### config.mk
export PLATFORM = ihp-sg13g2
export DESIGN_NAME = transmit_dac
export DESIGN_NICKNAME = d
export VERILOG_FILES = /design/src/rtl/transmit_dac_pkg.sv /design/src/rtl/dac_sclk_div.sv /design/src/rtl/transmit_dac.sv
export SDC_FILE = /design/constraint.sdc
export NUM_CORES = 1
export LEC_CHECK = 0
export BUFFER_PORTS_ARGS = -buffer_cell sg13g2_buf_2
export CAP_MARGIN = 30
export CORE_MARGIN = 18
export CORE_UTILIZATION = 50
export DETAILED_ROUTE_END_ITERATION = 8
export GPL_TIMING_DRIVEN = 0
export PLACE_DENSITY = 0.86
export SLEW_MARGIN = 15
export SYNTH_ARGS = -nofsm -noshare
export SYNTH_HDL_FRONTEND = slang
export SYNTH_SLANG_ARGS = --single-unit
### constraint.sdc
create_clock -name i_clk -period 1.24 [get_ports i_clk]
set_clock_uncertainty 0.15 [all_clocks]
set_input_delay 0.124 -clock i_clk [delete_from_list [all_inputs] [get_ports i_clk]]
set_output_delay 0.124 -clock i_clk [all_outputs]
set_load 0.01 [all_outputs]
### src/rtl/transmit_dac_pkg.sv
// Shared definitions for the DAC serial transmitter: FSM encoding, frame width
// and the DAC power-down mode codes.
package transmit_dac_pkg;

    localparam int FRAME_W = 16;

    localparam logic [1:0] PD_NORMAL = 2'b00;
    localparam logic [1:0] PD_1K     = 2'b01;
    localparam logic [1:0] PD_100K   = 2'b10;
    localparam logic [1:0] PD_HIZ    = 2'b11;

    typedef enum logic [1:0] {
        ST_IDLE  = 2'd0,
        ST_SHIFT = 2'd1,
        ST_STOP  = 2'd2
    } tx_state_t;

    // Half-period counter width; a divide-by-1 still needs one bit.
    function automatic int div_cnt_w(input int div);
        return (div <= 1) ? 1 : $clog2(div);
    endfunction

endpackage

### src/rtl/dac_sclk_div.sv
// Half-period counter for sclk: ticks once every CLK_DIV enabled cycles, with a
// one-cycle look-ahead tick used to register the end-of-frame pulse.
module dac_sclk_div
    import transmit_dac_pkg::*;
#(
    parameter int CLK_DIV = 4
) (
    input  logic i_clk,
    input  logic i_rst,
    input  logic i_en,
    input  logic i_clr,
    output logic o_tick,
    output logic o_pre_tick
);

    localparam int CNT_W = div_cnt_w(CLK_DIV);
    localparam logic [CNT_W-1:0] LAST = CNT_W'(CLK_DIV - 1);
    localparam logic [CNT_W-1:0] PRE  = CNT_W'((CLK_DIV > 1) ? CLK_DIV - 2 : 0);

    logic [CNT_W-1:0] r_cnt;

    assign o_tick     = i_en && (r_cnt == LAST);
    // With CLK_DIV=1 every enabled cycle is a tick, so there is no look-ahead.
    assign o_pre_tick = (CLK_DIV > 1) && i_en && (r_cnt == PRE);

    always_ff @(posedge i_clk) begin
        if (!i_rst) begin
            r_cnt <= '0;
        end else if (i_clr || o_tick) begin
            r_cnt <= '0;
        end else if (i_en) begin
            r_cnt <= r_cnt + 1'b1;
        end
    end

endmodule

### src/rtl/transmit_dac.sv
// SPI-style transmitter for a 12-bit DAC: frames {2'b00, pd, din}, shifts it
// MSB-first with self-generated sclk and active-low sync.
//
//   state    | meaning
//   ST_IDLE  | cs=1, sclk=1, waiting for tx_start
//   ST_SHIFT | cs=0, sclk toggling, one bit per sclk period
//   ST_STOP  | cs=1, sclk=1 for CLK_DIV cycles of DAC quiet time
module transmit_dac
    import transmit_dac_pkg::*;
#(
    parameter int DATA_W  = 12,
    parameter int CLK_DIV = 4
) (
    input  logic              i_clk,
    input  logic              i_rst,
    input  logic              i_tx_start,
    input  logic [DATA_W-1:0] i_din,
    input  logic [1:0]        i_pd,
    output logic              o_sclk,
    output logic              o_cs,
    output logic              o_sdata,
    output logic              o_tx_busy,
    output logic              o_tx_done_tick
);

    localparam int FRAME_LEN = DATA_W + 4;
    localparam int BIT_W     = $clog2(FRAME_LEN);

    tx_state_t            r_state, w_next_state;
    logic [FRAME_LEN-1:0] r_shift, w_next_shift;
    logic [BIT_W-1:0]     r_bit_cnt, w_next_bit_cnt;
    logic                 r_sclk, w_next_sclk;
    logic                 r_cs, w_next_cs;
    logic                 r_sdata, w_next_sdata;
    logic                 r_busy, r_done, w_next_done;
    logic                 w_accept, w_div_en, w_tick, w_pre_tick;
    logic [FRAME_LEN-1:0] w_frame;

    assign w_frame  = {2'b00, i_pd, i_din};
    assign w_div_en = (r_state != ST_IDLE);

    dac_sclk_div #(
        .CLK_DIV(CLK_DIV)
    ) u_sclk_div (
        .i_clk      (i_clk),
        .i_rst      (i_rst),
        .i_en       (w_div_en),
        .i_clr      (w_accept),
        .o_tick     (w_tick),
        .o_pre_tick (w_pre_tick)
    );

    always_ff @(posedge i_clk) begin
        if (!i_rst) begin
            r_state   <= ST_IDLE;
            r_shift   <= '0;
            r_bit_cnt <= '0;
            r_sclk    <= 1'b1;
            r_cs      <= 1'b1;
            r_sdata   <= 1'b0;
            r_busy    <= 1'b0;
            r_done    <= 1'b0;
        end else begin
            r_state   <= w_next_state;
            r_shift   <= w_next_shift;
            r_bit_cnt <= w_next_bit_cnt;
            r_sclk    <= w_next_sclk;
            r_cs      <= w_next_cs;
            r_sdata   <= w_next_sdata;
            r_busy    <= (w_next_state != ST_IDLE);
            r_done    <= w_next_done;
        end
    end

    always_comb begin
        w_next_state   = r_state;
        w_next_shift   = r_shift;
        w_next_bit_cnt = r_bit_cnt;
        w_next_sclk    = r_sclk;
        w_next_cs      = r_cs;
        w_next_sdata   = r_sdata;
        w_next_done    = 1'b0;
        w_accept       = 1'b0;

        case (r_state)
            ST_IDLE: begin
                w_next_cs   = 1'b1;
                w_next_sclk = 1'b1;
                if (i_tx_start) begin
                    w_accept       = 1'b1;
                    w_next_shift   = w_frame;
                    w_next_bit_cnt = BIT_W'(FRAME_LEN - 1);
                    w_next_cs      = 1'b0;
                    w_next_sdata   = w_frame[FRAME_LEN-1];
                    w_next_state   = ST_SHIFT;
                end
            end
            ST_SHIFT: begin
                if (w_tick) begin
                    if (r_sclk) begin
                        // Falling edge: data held so the DAC samples a stable bit.
                        w_next_sclk = 1'b0;
                    end else if (r_bit_cnt != '0) begin
                        w_next_sclk    = 1'b1;
                        w_next_shift   = r_shift << 1;
                        w_next_sdata   = r_shift[FRAME_LEN-2];
                        w_next_bit_cnt = r_bit_cnt - 1'b1;
                    end else begin
                        w_next_sclk  = 1'b1;
                        w_next_cs    = 1'b1;
                        w_next_state = ST_STOP;
                        // A divide-by-1 stop phase is a single cycle, so it is also the last one.
                        w_next_done  = (CLK_DIV == 1);
                    end
                end
            end
            ST_STOP: begin
                w_next_cs   = 1'b1;
                w_next_sclk = 1'b1;
                w_next_done = w_pre_tick;
                if (w_tick) begin
                    w_next_state = ST_IDLE;
                end
            end
            default: begin
                w_next_state = ST_IDLE;
                w_next_cs    = 1'b1;
                w_next_sclk  = 1'b1;
            end
        endcase
    end

    assign o_sclk         = r_sclk;
    assign o_cs           = r_cs;
    assign o_sdata        = r_sdata;
    assign o_tx_busy      = r_busy;
    assign o_tx_done_tick = r_done;

endmodule
==> out/summary.txt, run 1 <==
Critical path arrival: 1200 ps
Critical path required time: 1170 ps
Metal2 WL: 3460 um
Core area: 4900 um^2
Yosys reg bits: 28
Slew @ Worst Pin: 179 ps
Worst r2r src: r_state[1]
Main flop type after synthesis: dfrbpq_1
Status: complete, but fails checks
Fin crit period: 1270 ps
Sequential fraction of the synthesis area: 52.1%
Hold Crit Start: i_din[4]
Port Buffer Count: 20
H-tree lvl count: 2
Inst Count DP: 215
Layout cell share with drive strength beyond 1: 27.7%
CP bufs+invs: 7
Tot GR Track Use: 6.07%
Reg2reg path depth: 10
Synth unique cells: 29
Global-route wire length before repair: 8150 um
Initial DRC Count: 151
Largest net degree at the start of global routing: 9
CP max FO: 7
Metal4 routed WL: 329 um
CTS tree: built
Wire length on Metal3: 2290 um
Fin cells: 253
Reg area: 1380 um^2
Initial antenna violation count: 0
Initial core utilization: 53.7%
Clock Latency Late Sink: 200 ps
Worst path cell trace: buf_1 > buf_1 > buf_1 > buf_1 > buf_1 > buf_1 > buf_1 > o21ai_1 > mux2_1 > nor2_2
Crit path kind: register to register
Max-fanout violation count: 0
Antenna Violating Nets Remaining: 0
Post-Synthesis Cells: 159
Max incr delay on CP: 240 ps
Die ar.: 11,800 um^2
# Taps: 0
Fmax: 0.789 GHz
Post-synth top area cell: dfrbpq_1
Most Frequent Cell on Critical Path: buf_1
Fill cells: 211
Slowest-stage cell, CP: dfrbpq_2
Endpoint class of the critical path: register
Final core utilization: 75.2%
Root Driver: buf_4
WL final: 6080 um
PwrDens: 506 nW/um^2
VDD IR-drop max: 6.71 mV
Failing checks: hold timing, setup timing
Share of the synthesized area in the top cell type: 52.1%
Unrepaired setup endpoints after global routing: true
Routed via count: 1,511
Hold Path Stages: 3
DIE HEIGHT: 109 um
P&R area growth vs syn: 40.0%
Vias per Instance: 5.97
Area after DPL: 3080 um^2
Wire per inst: 24.0 um
Hpwl dp: 3650 um
Hold WS: -5.15 ps
Gp weighted congestion: 0.488
Area of the multi-input gates: 1130 um^2
Critical Path Source Type: register
Setup WS pre-CTS: -360 ps
CTS Buffer Depth: 2
Post-Syn Area: 2630 um^2
Via count of the first global-routing pass: 1,328
Residual DRC: 0
Grt total ovfl: 0
Avg Cell Area, Syn: 16.6 um^2
Clock tree sinks: 28
Slew HR: 92.9%
Delay-heaviest family, CP: buffers and inverters
Endpoints failing hold: 1
Rows: 18
Worst Hold Path EP: r_shift[4]
HP Class: input port to register
Final Cycle Share: 102%
Total Nets Final: 272
Fin area: 3690 um^2
FF-to-FF End: u_sclk_div.r_cnt[1]
Ys Warns: 1
Ports: 22
# diodes: 0
Max cap viols: 0
Leak: 105 nW
Final setup fails: 1
Final setup margin: -26.7 ps
Final Max Slew Viols: 0
Register-to-register setup slack: -30 ps
CTS clock-pin slew for the worst setup and hold paths: 50 ps
Die Wd: 109 um
Detailed-router iteration count before antenna repair: 4
Synth top area cells: dfrbpq_1 (52%), nor3_1 (11%), o21ai_1 (8.3%)
Inserted Clock Buffers: 5
registers in the layout, indices dropped and copies added, names as in the netlist:
register	cells
u_sclk_div.r_cnt	2
r_bit_cnt	4
o_sclk	1
r_state	2
r_shift	15
o_sdata	1
o_tx_done_tick	1
o_tx_busy	1
o_cs	1
routing by layer:
layer   part of all wire [%]  track usage [%]
Metal2                    57             16.6
Metal5                     0                0
Metal4                   5.4                0
Metal3                    38             8.74
report_power, final:
group | switching [mW] | internal (mW) | total (mW)
Combinational | 0.112 | 0.110 | 0.222
Sequential | 0.0308 | 1.28 | 1.31
Clock | 0.183 | 0.149 | 0.332
Yosys cell counts, types with 4 or more instances:
library cell and n:
a21oi_1 4, buf_4 5, dfrbpq_1 28, inv_1 5
nand2_1 5, nor2_1 20, nor3_1 33, o21ai_1 24
how the worst max path moves through the flow:
stage	start	depth (start not counted)	to
after floorplan	u_sclk_div.r_cnt[0]	6	r_shift[14]
after global placement	u_sclk_div.r_cnt[0]	6	r_shift[14]
after detailed placement	r_bit_cnt[0]	8	r_shift[14]
after CTS	o_sclk	7	r_shift[14]
after global routing	r_state[1]	10	u_sclk_div.r_cnt[1]
final	r_state[1]	10	u_sclk_div.r_cnt[1]
layout by cell type (no fill, tap or decap), types with 2 or more instances in the layout:
master          n
a21oi_1         4
buf_1          27
buf_16          2
buf_2          24
buf_4          11
buf_8           7
dfrbpq_1       21
dfrbpq_2        7
dlygate4sd3_1   7
inv_1           5
nand2_1         4
nand2_2         2
nand2b_1        2
nand3_1         3
nand3b_1        3
nand4_1         3
nor2_1         13
nor2_2          7
nor3_1         30
nor3_2          4
nor4_1          2
o21ai_1        24
or2_2           2
tiehi          28
cells by family (layout without fill, tap and decap cells):
logic type      Yosys count  in the layout  synth area share, %
simple gates             82             82                 28.2
compound gates           30             30                 10.6
flops                    28             28                 52.1
buf+inv                  16             83                 7.37
mux                       2              2                 1.45
other cells               1             28                0.276
worst min-delay path, stage by stage:
cell     delay, ps
buf_2           60
o21ai_1         90
nor3_1          40
layout make-up:
class	count	share of cell area [%]
Tie cell	28	5.51
Inverter	5	0.739
Timing Repair Buffer	64	19.7
Sequential cell	28	37.6
Multi-Input combinational cell	114	30.6
Clock buffer	5	1.97
Buffer	9	3.89
stage by stage:
step | hold WS, ps | total power, mW | TNS, ps
after floorplan | 115 | 1.42 | 0
after global placement | 129 | 1.47 | -368
after detailed placement | 138 | 1.48 | -4510
after CTS | 3.28 | 1.83 | 0
after global routing | -12.4 | 1.92 | -359
final | -5.15 | 1.87 | -26.7
what timing repair did:
item,CTS,global route
cloned,0,0
endpoints found under the setup margin,22,17
setup buffers,6,24
hold endpoints to repair,8,0
hold buffers,7,0
pin swaps,6,19
gates resized for setup,22,26
Note: power is estimated with default switching activity, not from simulation.
==> inputs of run 2 (changes only) <==
HOLD_SLACK_MARGIN = 0.12   (was not set)
SETUP_SLACK_MARGIN = 0.15   (was not set)
TNS_END_PERCENT = 5   (was not set)
==> run 2 against run 1 <==
  * The run ends with setup timing unresolved
  * Register-to-register slack lost 20 ps
  * Critical path type unchanged
  * Routed wire length grew 22%
  * Sequential cell count is the same
  * Sequential share of layout area shrank 2.3 points
  * Maximum frequency shrank 1.2%
  * Die area is the same
  * Highest routed layer is now Metal5
  * First-iteration DRC count grew 46%
  * Largest power group unchanged
  * Cell count grew 4.7%
==> out/summary.txt, run 2 (synthesis results as in run 1) <==
Wire per inst: 27.9 um (+16%)
Critical path arrival: 1220 ps (+20 ps)
Initial antenna violation count: 0 (unchanged)
Endpoint class of the critical path: register
Max-fanout violation count: 0 (unchanged)
WL final: 7390 um (+22%)
Crit path from: r_bit_cnt[1]
Tot GR Track Use: 8.03% (+2.0 points)
Reg with most FFs: r_shift
Area of the multi-input gates: 1150 um^2 (+2.4%)
Detailed-router iteration count before antenna repair: 4 (unchanged)
Gp weighted congestion: 0.488 (unchanged)
Antenna Violating Nets Remaining: 0 (unchanged)
Total power: 1.95 mW (+4.3%)
Worst r2r src: r_bit_cnt[1]
DIE HEIGHT: 109 um (unchanged)
Critical Path Source Type: register
# diodes: 0 (unchanged)
Inserted Clock Buffers: 5 (unchanged)
Initial DRC Count: 220 (+46%)
Residual DRC: 0 (unchanged)
Unrepaired setup endpoints after global routing: true
Slew @ Worst Pin: 228 ps (+49.1 ps)
Largest net degree at the start of global routing: 9 (unchanged)
Clock Latency Late Sink: 200 ps (about the same)
Endpoints failing hold: 0 (-1)
CTS Buffer Depth: 2 (unchanged)
Failing checks: setup timing
Initial core utilization: 53.7% (unchanged)
Reg area: 1380 um^2 (-0.26%)
Register-to-register setup slack: -40 ps (-20 ps)
Root Driver: buf_4
Leak: 101 nW (-3.4%)
PwrDens: 497 nW/um^2 (-1.9%)
Max cap viols: 0 (unchanged)
H-tree lvl count: 2 (unchanged)
VDD IR-drop max: 7.76 mV (+16%)
Slew HR: 90.9% (-2.0 points)
Status: complete, but fails checks
Hpwl dp: 3700 um (+1.3%)
Final Max Slew Viols: 0 (unchanged)
Routed via count: 1,691 (+12%)
Vias per Instance: 6.38 (+6.8%)
Total Nets Final: 282 (+3.7%)
CTS clock-pin slew for the worst setup and hold paths: 50 ps (about the same)
Die ar.: 11,800 um^2 (unchanged)
Global-route wire length before repair: 10,600 um (+30%)
P&R area growth vs syn: 48.8%
Setup WS pre-CTS: -363 ps (-2.49 ps)
Largest regs: r_shift (15), r_bit_cnt (4)
Reg2reg path depth: 6 (-4)
HP Class: input port to register
Core area: 4900 um^2 (unchanged)
Rows: 18 (unchanged)
Via count of the first global-routing pass: 1,619 (+22%)
Crit path kind: register to register
Most common cell after layout, fill and taps aside: tiehi
Grt total ovfl: 0 (unchanged)
Fin crit period: 1280 ps (+15.5 ps)
CTS tree: built
Hold WS: 146 ps (+151 ps)
Port Buffer Count: 20 (unchanged)
Final setup fails: 9 (+8)
Largest register FFs: 15 (unchanged)
Ports: 22 (unchanged)
Final Cycle Share: 103% (+1.3 points)
Most frequent cells in the layout: tiehi (28), buf_1 (26), o21ai_1 (24), nor3_1 (24)
Hold Path Stages: 4 (+1)
Hold Crit Start: i_tx_start
Final core utilization: 80.0% (+4.7 points)
Die Wd: 109 um (unchanged)
Critical path required time: 1180 ps (about the same)
Final setup margin: -42.2 ps (-15.5 ps)
# Taps: 0 (unchanged)
Fmax: 0.780 GHz (-1.2%)
Fill cells: 165 (-22%)
Layout cell share with drive strength beyond 1: 26.8% (-0.88 points)
CP max FO: 8 (+1)
Clock tree sinks: 28 (unchanged)
==> run 2: routing by layer <==
metal	wire length (um)	vias up	track usage (%)	share of wire, %
Metal1	-	766	-	-
Metal2	3500	768	22.9	47
Metal3	2770	153	10.0	37
Metal4	1100	4	1.13	15
Metal5	21	-	0	0.28
==> run 2: worst paths after layout <==
check | end
worst max-delay path | r_shift[8]
worst min-delay path | r_shift[1]
worst max register to register | r_shift[8]
worst min register to register | o_sdata
==> run 2: power by group <==
part           internal [mW]  switching, mW
Sequential              1.28         0.0303
Combinational          0.137          0.131
Clock                  0.168          0.202
Total                   1.58          0.364
==> run 2: final cells by class <==
type / instances / area share [%]
Clock buffer: 7 / 2.22
Multi-Input combinational cell: 114 / 29.5
Tie cell: 28 / 5.19
Inverter: 5 / 0.695
Timing Repair Buffer: 72 / 22.9
Sequential cell: 28 / 35.2
Buffer: 11 / 4.26
==> run 2: worst max-delay path, stage by stage, from the launching register on <==
cell and delay, ps:
dfrbpq_1 270, nor4_2 220, nor3_2 130, buf_8 110, buf_16 80, nor3_1 150
nor3_1 70
==> run 2: timing repair <==
item	in CTS	in global routing
hold buffers	18	1
setup endpoints to repair	23	24
resized for setup	32	14
pin swaps	8	11
setup buffers	19	5
hold endpoints to repair	22	1
==> run 2: per-stage QoR <==
stage	TNS, ps	cell area [um^2]	cells
floorplan	0	2830	186
global placement	-209	3010	206
detailed placement	-4550	3080	215
CTS	0	3770	259
global route	-1360	3920	265
finish	-143	3920	265
